<file path="src/rtl/shift_pkg.sv">
`default_nettype none
// ============================================================================
// Module      : shift_pkg
// Description : Shared op codes and FSM state encodings for the iterative
//               shifter (shift_unit_iter) and its single-step datapath.
// Revision    : 1.0 - initial release
// ============================================================================
package shift_pkg;

    // Shift mode encodings presented on sl_op
    localparam logic [1:0] OP_SLL = 2'b00;
    localparam logic [1:0] OP_SRL = 2'b01;
    localparam logic [1:0] OP_SRA = 2'b10;
    localparam logic [1:0] OP_ROR = 2'b11;

    // Controller states
    typedef enum logic [1:0] {
        ST_IDLE  = 2'b00,
        ST_SHIFT = 2'b01,
        ST_DONE  = 2'b10
    } state_t;

endpackage : shift_pkg
`default_nettype wire

</file>
<file path="src/rtl/shift_step.sv">
`default_nettype none
// ============================================================================
// Module      : shift_step
// Description : Combinational single-step shifter. Shifts the operand by
//               k = 0..STEP positions according to op, applying the
//               mode-specific fill. Rotate-right hardware exists only when
//               SHIFT_UNIT_ROTATE_EN is defined; otherwise op 11 acts as SRL.
// Revision    : 1.0 - initial release
// ============================================================================
module shift_step
    import shift_pkg::*;
#(
    parameter int WIDTH = 32,
    parameter int STEP  = 1,
    localparam int KW   = $clog2(STEP) + 1
) (
    input  logic [WIDTH-1:0] in,
    input  logic [1:0]       op,
    input  logic [KW-1:0]    k,
    output logic [WIDTH-1:0] out
);

`ifdef SHIFT_UNIT_ROTATE_EN
    localparam int AW = $clog2(WIDTH) + 1;
    // Left-shift distance that brings the bits dropped off the LSB to the MSB.
    // k=0 gives a distance of WIDTH, which yields zero and leaves 'in' intact.
    logic [AW-1:0] w_rot_dist;
    assign w_rot_dist = AW'(WIDTH) - AW'(k);
`endif

    // Mode-dependent shift of the working value by k positions
    always_comb begin
        out = in;
        case (op)
            OP_SLL:  out = in << k;
            OP_SRL:  out = in >> k;
            OP_SRA:  out = WIDTH'($signed(in) >>> k);
`ifdef SHIFT_UNIT_ROTATE_EN
            OP_ROR:  out = (in >> k) | (in << w_rot_dist);
`else
            OP_ROR:  out = in >> k;
`endif
            default: out = in;
        endcase
    end

endmodule : shift_step
`default_nettype wire

</file>
<file path="src/rtl/shift_unit_iter.sv">
`default_nettype none
// ============================================================================
// Module      : shift_unit_iter
// Description : Iterative shifter for the MIPS datapath. Accepts an operand,
//               mode and amount under a start/busy/done handshake and shifts
//               STEP positions per clock until the amount is consumed.
//               Optional macro: SHIFT_UNIT_ROTATE_EN enables rotate-right on
//               op 11 (otherwise op 11 is a logical right shift).
// Revision    : 1.0 - initial release
// ============================================================================
module shift_unit_iter
    import shift_pkg::*;
#(
    parameter int WIDTH = 32,
    parameter int STEP  = 1
) (
    input  logic                       clk,
    input  logic                       rst,
    input  logic                       start,
    input  logic [1:0]                 sl_op,
    input  logic [$clog2(WIDTH)-1:0]   sl_shamt,
    input  logic [WIDTH-1:0]           sl_input,
    output logic                       busy,
    output logic                       done,
    output logic [WIDTH-1:0]           sl_output
);

    localparam int SHAMT_W = $clog2(WIDTH);
    localparam int KW      = $clog2(STEP) + 1;
    // Wide enough to hold both STEP and any remaining count without overflow
    localparam int CW      = SHAMT_W + 1;

    state_t               r_state;
    state_t               w_next;
    logic [WIDTH-1:0]     r_work;
    logic [SHAMT_W-1:0]   r_rem;
    logic [1:0]           r_op;
    logic [CW-1:0]        w_k_wide;
    logic [KW-1:0]        w_k;
    logic [SHAMT_W-1:0]   w_rem_after;
    logic [WIDTH-1:0]     w_step_out;

    // This cycle's step size: the smaller of STEP and what is left to shift
    always_comb begin
        w_k_wide    = (CW'(r_rem) >= CW'(STEP)) ? CW'(STEP) : CW'(r_rem);
        w_k         = w_k_wide[KW-1:0];
        w_rem_after = r_rem - SHAMT_W'(w_k_wide);
    end

    shift_step #(
        .WIDTH (WIDTH),
        .STEP  (STEP)
    ) u_step (
        .in  (r_work),
        .op  (r_op),
        .k   (w_k),
        .out (w_step_out)
    );

    // State register plus operand/counter datapath
    always_ff @(posedge clk) begin
        if (rst) begin
            r_state <= ST_IDLE;
            r_work  <= '0;
            r_rem   <= '0;
            r_op    <= OP_SLL;
        end else begin
            r_state <= w_next;
            case (r_state)
                ST_IDLE: begin
                    if (start) begin
                        r_work <= sl_input;
                        r_op   <= sl_op;
                        r_rem  <= sl_shamt;
                    end
                end
                ST_SHIFT: begin
                    r_work <= w_step_out;
                    r_rem  <= w_rem_after;
                end
                default: ;
            endcase
        end
    end

    // Next-state decode and handshake outputs
    always_comb begin
        w_next = r_state;
        busy   = 1'b1;
        done   = 1'b0;
        case (r_state)
            ST_IDLE: begin
                busy = 1'b0;
                if (start) begin
                    w_next = (sl_shamt != '0) ? ST_SHIFT : ST_DONE;
                end
            end
            ST_SHIFT: begin
                w_next = (w_rem_after == '0) ? ST_DONE : ST_SHIFT;
            end
            ST_DONE: begin
                done   = 1'b1;
                w_next = ST_IDLE;
            end
            default: begin
                w_next = ST_IDLE;
            end
        endcase
    end

    assign sl_output = r_work;

endmodule : shift_unit_iter
`default_nettype wire

</file>
<file path="config.mk">
export PLATFORM = asap7
export DESIGN_NAME = shift_unit_iter
export DESIGN_NICKNAME = d
export VERILOG_FILES = /design/src/rtl/shift_pkg.sv /design/src/rtl/shift_step.sv /design/src/rtl/shift_unit_iter.sv
export SDC_FILE = /design/constraint.sdc
export NUM_CORES = 1
export LEC_CHECK = 0
export BUFFER_PORTS_ARGS = -buffer_cell BUFx2_ASAP7_75t_R
export CAP_MARGIN = 30
export CORE_ASPECT_RATIO = 1.2
export CORE_MARGIN = 2
export CORE_UTILIZATION = 45
export CORNER = BC
export CTS_CLUSTER_SIZE = 30
export DETAILED_ROUTE_END_ITERATION = 8
export PLACE_DENSITY = 0.78
export SYNTH_ARGS = -nofsm -noshare
export SYNTH_HDL_FRONTEND = slang
export SYNTH_HIERARCHICAL = 1
export SYNTH_MINIMUM_KEEP_SIZE = 0
export SYNTH_SLANG_ARGS = --single-unit
</file>
<file path="constraint.sdc">
# times in ps, capacitances in fF
create_clock -name clk -period 380 [get_ports clk]
set_input_delay 76 -clock clk [delete_from_list [all_inputs] [get_ports clk]]
set_output_delay 76 -clock clk [all_outputs]
set_load 5 [all_outputs]
</file>
# --- Word level (Yosys, flattened, before mapping) ---
# Index checks and enable logic that the tools add are counted.
# W data, S select, Z words.
totals:
  regBits: 41
  in_bits: 42
  elab_cells: 35
  out_inout_bits: 34
classes:
  order_cmp: 1
  n_reduce_logical: 8
  n_addsub: 1
  mux: 12
  n_shift: 3
  n_eq_ne: 6
op_table:
  columns: ["operator", "n"]
  rows:
  - ["$pmux W32 S3", 1]
  - ["$pmux W32 S2", 1]
  - ["$mux W32", 1]
  - ["$shl A32 B1 Y32", 1]
  - ["$shr A32 B1 Y32", 1]
  - ["$sshr A32 B1 Y32", 1]
  - ["$mux W5", 2]
  - ["$pmux W5 S2", 1]
  - ["$eq A2 B2 Y1 const B", 3]
  - ["$mux W2", 3]
  - ["$ge A5 B1 Y1 const B", 1]
  - ["$logic_not A5 Y1", 1]
  - ["$reduce_bool A5 Y1", 1]
  - ["$sub A5 B5 Y5", 1]
  - ["$eq A2 B1 Y1 const B", 2]
  - ["$logic_not A2 Y1", 2]
  - ["$pmux W2 S2", 1]
  - ["$reduce_and A2 Y1", 2]
  - ["$mux W1", 2]
  - ["$ne A2 B2 Y1 const B", 1]
  - ["$reduce_bool A2 Y1", 1]
  - ["$reduce_or A2 Y1", 1]

# --- Depth between registers and ports, before layout ---
# Gate-level depths: netlist of the first run.
depth:
  ltp_word: 6
  ltp_mapped: 9
  ltp_nobuf: 8

# --- Cells and area by module ---
# The synthesis of the first run kept the hierarchy.
modules_own_cells:
  columns: ["mod", "instances", "seq_area_each_um2", "area_each_um2", "cells_each"]
  rows:
  - ["shift_unit_iter", 1, 11.956, 33.140, 283]
  - ["shift_step", 1, 0.000, 11.795, 108]

# --- Least setup slack after synthesis of the first run ---
# No wires, ideal clock.
synth_path:
  path_kind: "reg2reg"
  startpoint: "reg r_rem[1]"
  endpoint: "reg r_work[4], in the netlist sl_output[4]"
  path_buffers: 1
  required_ps: 369.9
  period_less_slack_ps: 238.2
  t_arrival_ps: 228.1
  slack_ps: 141.8
  setup_ps: 10.1
  path_stages_with_launch: 10
  path_cell_list: "DFFHQNx1 > AND4x1 > NAND2x1 > BUFx6f > AND2x2 > AND2x2 > AO221x2 > AND3x1 > AO21x1 > OA211x2"
synth_between:
  elab_chain_len: 5
  elab_cells_between_ends: 7
  cone_classes: "order compare: 1; shift: 3; mux: 3"
synth_lines:
  columns: ["element", "line_no", "text"]
  rows:
  - ["start: declaration", "shift_unit_iter.sv:36", "logic [SHAMT_W-1:0] r_rem;"]
  - ["start signal: assignment", "shift_unit_iter.sv:74", "r_rem <= sl_shamt;"]
  - ["start signal: assignment", "shift_unit_iter.sv:79", "r_rem <= w_rem_after;"]
  - ["$ge A5 B1 Y1 *", "shift_unit_iter.sv:45", "w_k_wide = (CW'(r_rem) >= CW'(STEP)) ? CW'(STEP) : CW'(r_rem);"]
  - ["$mux W5 *", "shift_unit_iter.sv:45", null]
  - ["net w_k_wide[0]", "shift_unit_iter.sv:38", "logic [CW-1:0] w_k_wide;"]
  - ["$shl A32 B1 Y32 (tied with other cells)", "shift_step.sv:35", "OP_SLL: out = in << k;"]
  - ["$pmux W32 S3 *", "shift_step.sv:34", "case (op)"]
  - ["net w_step_out[4]", "shift_unit_iter.sv:41", "logic [WIDTH-1:0] w_step_out;"]
  - ["$pmux W32 S2 *", "shift_unit_iter.sv:69", "case (r_state)"]
  - ["end signal: assignment", "shift_unit_iter.sv:72", "r_work <= sl_input;"]
  - ["end signal: assignment", "shift_unit_iter.sv:78", "r_work <= w_step_out;"]
  - ["end: declaration", "shift_unit_iter.sv:35", "logic [WIDTH-1:0] r_work;"]
# The timed path passes the listed nets; every way through them passes the cells marked *.
# A chain may end at the register's enable or synchronous reset.

# --- Worst setup path after layout of the first run ---
layout_path:
  startpoint: "reg r_rem[1]"
  endpoint: "reg r_work[5], in the netlist sl_output[5]"
# Same word-level chain as after synthesis.

==> results of run 1 <==
## cell usage after synthesis
master     n
AND2x2    56
INVx1     44
DFFHQNx1  41
AND3x1    39
NAND2x1   38
AO21x1    37
OA211x2   37
AO221x1   20
BUFx2     18
BUFx6f    12
AO221x2   10
OA21x2     6
AND4x1     5
OR3x1      5
NOR2x1     4
BUFx3      3
AND2x4     2
AOI21x1    2
BUFx4f     2
OAI21x1    2
AO22x1     1
AO32x1     1
BUFx12f    1
INVx4      1
NAND2x2    1
OR2x2      1
OR2x6      1
OR5x1      1
## sequential cells by signal, indices dropped and copies added (netlist names)
signal	flops
sl_output	32
r_state	2
r_rem	5
r_op	2
## path summary, 6_finish.rpt
path,start,end,slack (ps),depth (start not counted)
max,r_rem[1],sl_output[5],66,8
min,rst,r_rem[4],41,2
max reg2reg,r_rem[1],sl_output[5],66,8
min reg2reg,r_rem[4],r_rem[4],53,2
## cell type report
| class | count | area (µm²) |
|---|---|---|
| Inverter | 45 | 2.01 |
| Tap cell | 78 | 2.27 |
| Sequential cell | 41 | 12.0 |
| Multi-Input combinational cell | 269 | 27.2 |
| Timing Repair Buffer | 78 | 5.79 |
| Clock buffer | 8 | 0.831 |
| Fill cell | 536 | 44.9 |
## cells by family (layout without fill, tap and decap cells)
family | Yosys count | after routing | share of synthesized area (%)
flip-flops | 41 | 41 | 26.6
AO/OA/AOI/OAI | 116 | 116 | 29.8
buffers and inverters | 81 | 131 | 13.0
AND/OR/NAND/NOR | 153 | 153 | 30.6
## critical path, cell delays in order (launching register included)
cell and delay (ps):
DFFHQNx1 52, AND4x1 39, NAND2x1 9, BUFx3 28, INVx1 72, AO221x2 49
AND3x1 18, AO21x1 12, OA211x2 19
## routing by layer
metal	GRT usage (%)	vias up	routed length [µm]
M7	0	-	0
M6	0	0	0
M5	2.78	0	63
M4	2.39	51	105
M3	12.5	254	504
M2	12.4	1910	361
M1	-	1462	-
## where the power goes
part | total, mW | switching, mW | internal (mW)
Clock | 0.105 | 0.0565 | 0.0483
Combinational | 0.286 | 0.153 | 0.133
Sequential | 0.209 | 0.0174 | 0.192
## through the flow
stage	util [%]	hold WS, ps
final	52.7	40.6
after global routing	52.7	37.0
after CTS	52.7	38.9
after detailed placement	51.8	52.1
after global placement	51.8	51.7
after floorplan	-	49.1
==> flow_metrics.py, run 1 <==
metrics = {
    "clock_network": {
        "cts_resized": 0,
        "cts_setup_buffers": 0,
        "cts.sinks": 41,
        "path_clk_slew_ps": 28,
        "clock_path_buffers": 2,
        "cts_root_buf": "BUFx2",
        "htree_levels": 2,
        "cts_tree": "built",
        "cts_buffers": 5,
        "ctsHoldBuffers": 0,
        "clk_latency_ps": 41,
    },
    "die": {
        "die_area_um2": 196,
        "num_rows": 39,
        "pin_count": 76,
        "die_y_um": 14.9,
        "start_util_pct": 47.3,
        "die_w_um": 13.1,
        "core_area_um2": 95.0,
    },
    "timing": {
        "slew_violations": 0,
        "post-route-period-util_pct": 82.7,
        "relSlewSlack_pct": 46.3,
        "setup_tns_ps": 0,
        "min_period_ps": 314,
        "clock.fmax_ghz": 3.18,
        "layout_setup_ws_ps": 65.8,
        "hold_viol_final": 0,
        "grt_setup_unrepaired": "no",
        "skew_ps": 3.71,
        "tightest_slew_ps": 172,
        "setup_viol": 0,
    },
    "final_layout": {
        "syn_to_final_growth_pct": 11.3,
        "layout.cells.non_filler": 519,
        "drive_above_1_share_pct": 45.8,
        "nNetsFinal": 482,
        "postLayoutCellArea_um2": 50.0,
        "layout_common_cells": "80 x BUFx2, 56 x AND2x2, 44 x INVx1",
        "final_common_cell": "BUFx2",
        "antennaDiodeCount": 0,
    },
    "place": {
        "placed_cell_area_um2": 49.2,
        "portBuffers": 75,
        "place_ws_ps": 69.1,
        "place_congestion": 0.542,
        "dp_hpwl_um": 726,
        "place_inst": 511,
    },
    "yosys": {
        "syn_area_per_cell_um2": 0.115,
        "ys_seq_area_share_pct": 26.6,
        "netlist.top_cell.by_area": "DFFHQNx1",
        "netlist_instances": 391,
        "syn-cell-area_um2": 44.9,
        "synth_area_leaders": "DFFHQNx1 27%, AND2x2 11%, OA211x2 9.6%",
        "synthDistinctLibCells": 28,
        "ys_ff_latch": 41,
        "synth_top_area_share_pct": 26.6,
        "syn_nets": 433,
        "synth_warnings": 33,
    },
    "setup_path": {
        "path_class": "flop to flop",
        "cp.required_ps": 412,
        "cp-start-kind": "flop",
        "cp_max_fo": 34,
        "endpoint_kind": "flop",
        "arrival_ps": 346,
    },
    "global_route": {
        "grt_pass1_vias": 3385,
        "grt_pass1_wl_um": 1640,
        "track_usage_pct": 6.18,
        "overflow": 0,
        "grt_max_degree": 43,
    },
    "hold_path": {
        "hold_path_class": "input port to flop",
    },
    "route": {
        "drtPass1Iterations": 4,
        "drt_wl_total_um": 1040,
        "ant_nets": 0,
        "num_vias": 3677,
        "drtIter0Drc": 138,
        "drcViolationCount": 0,
        "wl_per_cell_um": 1.99,
        "vias_per_cell": 7.08,
    },
    "pwr": {
        "p_per_area_nw_per_um2": 12000,
        "irDropWorstVdd_v": 0.00263,
        "p_total_mw": 0.600,
        "power.leakage_nw": 31.0,
    },
    "flow_run": {
        "maxCapViolCount": 0,
    },
    "status": {
        "outcome": "finished, final reports clean",
    },
}
(Power assumes the default switching activity.)
==> run 2, diff against run 1 <==
PLACE_DENSITY = 0.81   (was 0.78)
clock period = 280 ps   (was 380 ps; I/O delays follow)
==> run 2 against run 1 <==
Cell count is 0.96% higher. Flip-flop and latch count stayed put. Critical endpoint is now sl_output[8]. Worst hold slack worse by 21 ps. Die area unchanged. Highest routed layer unchanged. Largest power group unchanged. Combinational power up 37%. Clock power grew 37%. Non-clock buffer count grew 5. Clock skew rose by 0.10 ps. Critical path type unchanged. Power up 37%. Routed wire length is 0.77% higher.
==> flow_metrics.py, run 2 (synthesized netlist as in run 1, its figures left out) <==
metrics = {
    "setup_path": {
        "endpoint": "sl_output[8]",
        "crit_path_cell_trace": "AND4x1 -> NAND2x1 -> BUFx3 -> AND2x2 -> AND2x2 -> AO221x2 -> AND3x1 -> AO21x1 -> OA211x2",
        "cp_num_buf_inv": 1,
        "startpoint": "r_rem[1]",
        "r2r_setup_slack_ps": 21,
        "timing.rr.start": "r_rem[1]",
        "cpMostUsedCell": "AND2x2",
        "r2r_cells": 9,
        "arrival_ps": 300,
        "r2r_end": "sl_output[8]",
        "cp_max_fo": 33,
        "cp_top_family": "simple AND/OR/NAND/NOR gates",
        "max_stage_delay_ps": 53,
        "critPathSlowestCell": "DFFHQNx1",
        "path_class": "flop to flop",
        "cp-start-kind": "flop",
        "endpoint_kind": "flop",
        "cp.depth": 9,
        "cp.required_ps": 321,
    },
    "final_layout": {
        "utilization_pct": 53.3,
        "nNetsFinal": 487,
        "syn_to_final_growth_pct": 12.6,
        "layout.cells.non_filler": 524,
        "postLayoutCellArea_um2": 50.6,
        "layout_common_cells": "80 x BUFx2, 56 x AND2x2, 44 x INVx1",
        "final_common_cell": "BUFx2",
        "antennaDiodeCount": 0,
        "fill_cells": 522,
        "largest_reg_flops": 32,
        "drive_above_1_share_pct": 46.4,
    },
    "route": {
        "route.m3.wl_um": 480,
        "routed-wl-m4_um": 119,
        "drcViolationCount": 0,
        "ant_nets": 0,
        "drtIter0Drc": 151,
        "wl_per_cell_um": 1.99,
        "wl_m2_um": 385,
        "drtPass1Iterations": 4,
        "vias_per_cell": 7.12,
        "drt_wl_total_um": 1040,
        "num_vias": 3731,
    },
    "status": {
        "outcome": "finished, final reports clean",
    },
    "pwr": {
        "p_total_mw": 0.821,
        "irDropWorstVdd_v": 0.00340,
        "p_per_area_nw_per_um2": 16200,
        "power.leakage_nw": 31.4,
    },
    "timing": {
        "slew_violations": 0,
        "skew_ps": 3.81,
        "relSlewSlack_pct": 64.5,
        "layout_setup_ws_ps": 21.3,
        "clock.fmax_ghz": 3.87,
        "min_period_ps": 259,
        "setup_tns_ps": 0,
        "grt_setup_unrepaired": "no",
        "tightest_slew_ps": 114,
        "setup_viol": 0,
        "hold_slack_ps": 20.0,
        "hold_viol_final": 0,
        "post-route-period-util_pct": 92.4,
    },
    "global_route": {
        "grt_pass1_wl_um": 1630,
        "grt_max_degree": 42,
        "track_usage_pct": 6.18,
        "grt_pass1_vias": 3385,
        "overflow": 0,
    },
    "place": {
        "place_ws_ps": 20.7,
        "placed_cell_area_um2": 49.7,
        "portBuffers": 75,
        "place_inst": 516,
        "dp_hpwl_um": 749,
        "place_congestion": 0.563,
    },
    "clock_network": {
        "cts.sinks": 41,
        "clock_path_buffers": 2,
        "path_clk_slew_ps": 29,
        "clk_latency_ps": 42,
        "cts_setup_buffers": 0,
        "cts_resized": 0,
        "cts_tree": "built",
        "cts_buffers": 5,
        "ctsHoldBuffers": 0,
        "cts_root_buf": "BUFx2",
        "htree_levels": 2,
    },
    "die": {
        "num_rows": 39,
        "die_y_um": 14.9,
        "start_util_pct": 47.3,
        "pin_count": 76,
        "die_w_um": 13.1,
        "die_area_um2": 196,
        "core_area_um2": 95.0,
    },
    "flow_run": {
        "maxCapViolCount": 0,
    },
    "hold_path": {
        "hold_path_class": "input port to flop",
    },
}
-- run 2: worst min-delay path by stage --
stage / from / to / slack (ps) / depth (start not counted)
after CTS: rst / r_rem[4] / 19 / 2
after global placement: r_rem[4] / r_rem[4] / 52 / 2
after detailed placement: r_rem[4] / r_rem[4] / 51 / 2
after floorplan: r_rem[4] / r_rem[4] / 49 / 2
after global routing: rst / r_rem[4] / 18 / 2
final: rst / r_rem[4] / 20 / 2
-- run 2: worst reg2reg max path, delay by kind of cell (launching register included) --
| kind | cells | stage delay [ps] |
|---|---|---|
| AND/OR/NAND/NOR | 5 | 112 |
| flip-flops | 1 | 53 |
| buffers and inverters | 1 | 32 |
| AO/OA/AOI/OAI | 3 | 61 |
-- run 2: power breakdown --
group | internal [mW] | switching [mW] | leakage [nW]
logic | 0.184 | 0.209 | 24.2
clock network | 0.0655 | 0.0788 | 0.620
registers | 0.260 | 0.0236 | 6.58
-- run 2: area by class of cell --
cell class | instances | area [µm²] | area share (%)
repair buffers | 83 | 6.34 | 12.5
multi-input cells | 269 | 27.2 | 53.7
inverters | 45 | 2.01 | 3.98
flip-flops and latches | 41 | 12.0 | 23.6
well taps | 78 | 2.27 | 4.50
clock buffers | 8 | 0.831 | 1.64
-- run 2: per-layer routing --
layer  part of all wire, %  vias to the layer above  global-route usage, %
M3                      46                      252                   11.7
M6                       0                        0                      0
M1                       -                     1472                      -
M2                      37                     1951                   12.9
M5                     5.6                        0                   2.58
M7                       0                        -                      0
M4                      11                       56                   2.99
==> run 3, diff against run 2 <==
CTS_BUF_LIST = BUFx16f_ASAP7_75t_R   (was default)
==> run 3 against run 2 <==
Register-to-register slack got worse by 3 ps. Flip-flop and latch count is the same. Cell count unchanged. Worst hold slack improved by 11 ps. Non-clock buffer count unchanged. Routed wire length shrank 0.38%. Die area is the same. Clock power increased by 82%. Core utilization rose by 1.0 points. Via count down 1.0%. Fmax shrank 1.2%. Critical endpoint is now sl_output[2]. Highest routed layer unchanged.
==> flow_metrics.py, run 3 (synthesized netlist as in run 1, its figures left out) <==
metrics = {
    "status": {
        "outcome": "finished, final reports clean",
    },
    "die": {
        "die_area_um2": 196,
        "die_y_um": 14.9,
        "core_area_um2": 95.0,
        "die_w_um": 13.1,
        "start_util_pct": 47.3,
        "pin_count": 76,
        "num_rows": 39,
    },
    "setup_path": {
        "cp_max_fo": 33,
        "cp_top_family": "simple AND/OR/NAND/NOR gates",
        "timing.rr.start": "r_rem[1]",
        "cp-start-kind": "flop",
        "cp.required_ps": 308,
        "max_stage_delay_ps": 49,
        "r2r_end": "sl_output[2]",
        "crit_path_cell_trace": "AND4x1 -> NAND2x1 -> BUFx3 -> AND2x2 -> AND2x2 -> AO221x2 -> AND3x1 -> AO21x1 -> OA211x2",
        "cpMostUsedCell": "AND2x2",
        "path_class": "flop to flop",
        "cp.depth": 9,
        "r2r_cells": 9,
        "arrival_ps": 290,
        "startpoint": "r_rem[1]",
        "r2r_setup_slack_ps": 18,
        "critPathSlowestCell": "DFFHQNx1",
        "endpoint": "sl_output[2]",
        "cp_num_buf_inv": 1,
        "endpoint_kind": "flop",
    },
    "final_layout": {
        "utilization_pct": 54.3,
        "largest_reg_flops": 32,
        "final_common_cell": "BUFx2",
        "syn_to_final_growth_pct": 14.7,
        "layout_common_cells": "75 x BUFx2, 56 x AND2x2, 44 x INVx1",
        "nNetsFinal": 487,
        "layout.cells.non_filler": 524,
        "drive_above_1_share_pct": 46.4,
        "antennaDiodeCount": 0,
    },
    "global_route": {
        "grt_pass1_vias": 3353,
        "grt_max_degree": 42,
        "grt_pass1_wl_um": 1630,
        "overflow": 0,
        "track_usage_pct": 6.19,
    },
    "pwr": {
        "irDropWorstVdd_v": 0.00545,
        "p_per_area_nw_per_um2": 18300,
        "power.leakage_nw": 32.5,
        "p_total_mw": 0.942,
    },
    "route": {
        "drtPass1Iterations": 4,
        "wl_per_cell_um": 1.98,
        "drtIter0Drc": 146,
        "ant_nets": 0,
        "route.m3.wl_um": 474,
        "vias_per_cell": 7.05,
        "routed-wl-m4_um": 113,
        "num_vias": 3693,
        "drt_wl_total_um": 1040,
        "drcViolationCount": 0,
        "wl_m2_um": 393,
    },
    "clock_network": {
        "path_clk_slew_ps": 10,
        "cts_tree": "built",
        "clock_path_buffers": 2,
        "cts.sinks": 41,
        "cts_buffers": 5,
        "cts_root_buf": "BUFx16f",
        "htree_levels": 2,
        "clk_latency_ps": 33,
        "cts_setup_buffers": 0,
        "cts_resized": 0,
        "ctsHoldBuffers": 0,
    },
    "place": {
        "place_ws_ps": 20.7,
        "portBuffers": 75,
        "dp_hpwl_um": 749,
        "place_congestion": 0.563,
        "place_inst": 516,
    },
    "timing": {
        "grt_setup_unrepaired": "no",
        "relSlewSlack_pct": 64.9,
        "tightest_slew_ps": 112,
        "setup_viol": 0,
        "slew_violations": 0,
        "setup_tns_ps": 0,
        "layout_setup_ws_ps": 18.3,
        "post-route-period-util_pct": 93.5,
        "hold_viol_final": 0,
        "clock.fmax_ghz": 3.82,
        "min_period_ps": 262,
        "skew_ps": 2.54,
    },
    "flow_run": {
        "maxCapViolCount": 0,
    },
    "hold_path": {
        "hold_path_class": "input port to flop",
    },
}
-- run 3: changes by cell type in the layout (fill, tap and decap cells not counted) --
cell / change
INVx2: +3
BUFx16f: +5
BUFx12: -1
BUFx2: -5
BUFx4f: -2
-- run 3: worst min path at each step --
stage,from,endpoint,depth (start not counted)
after floorplan,r_rem[4],r_rem[4],2
after global placement,r_rem[4],r_rem[4],2
after detailed placement,r_rem[4],r_rem[4],2
after CTS,rst,r_rem[4],2
after global routing,rst,r_rem[4],2
final,rst,r_rem[4],2
-- run 3: power breakdown --
part	leakage (nW)	switching (mW)	internal (mW)
registers	6.58	0.0237	0.263
clock network	1.73	0.0964	0.166
logic	24.2	0.209	0.184
total	32.5	0.329	0.613
-- run 3: cell type report --
class                   instances  area (µm²)
clock buffers                   5        1.60
clock inverters                 3       0.175
fillers                       515        43.4
inverters                      45        2.01
multi-input cells             269        27.2
flip-flops and latches         41        12.0
well taps                      78        2.27
repair buffers                 83        6.34
-- run 3: worst reg2reg max path, delay by kind of cell, from the launching register on --
| family | cells | stage delay (ps) |
|---|---|---|
| flops | 1 | 49 |
| simple gates | 5 | 113 |
| buf+inv | 1 | 32 |
| compound gates | 3 | 62 |
-- run 3: metal layers --
layer	global-route usage [%]	vias to the layer above	share of wire, %
M4	2.99	58	11
M7	0	-	0
M3	11.7	241	46
M2	13.0	1922	38
M5	2.62	0	5.6
M6	0	0	0
M1	-	1472	-
-- run 3: per-stage QoR --
| stage | area [µm²] | hold slack [ps] |
|---|---|---|
| 2_1_floorplan | 44.9 | 49.1 |
| 5_1_grt | 51.5 | 31.1 |
| 6_report | 51.5 | 30.9 |
| 3_5_place_dp | 49.7 | 50.6 |
| 3_3_place_gp | 49.7 | 51.8 |
| 4_1_cts | 51.5 | 31.2 |
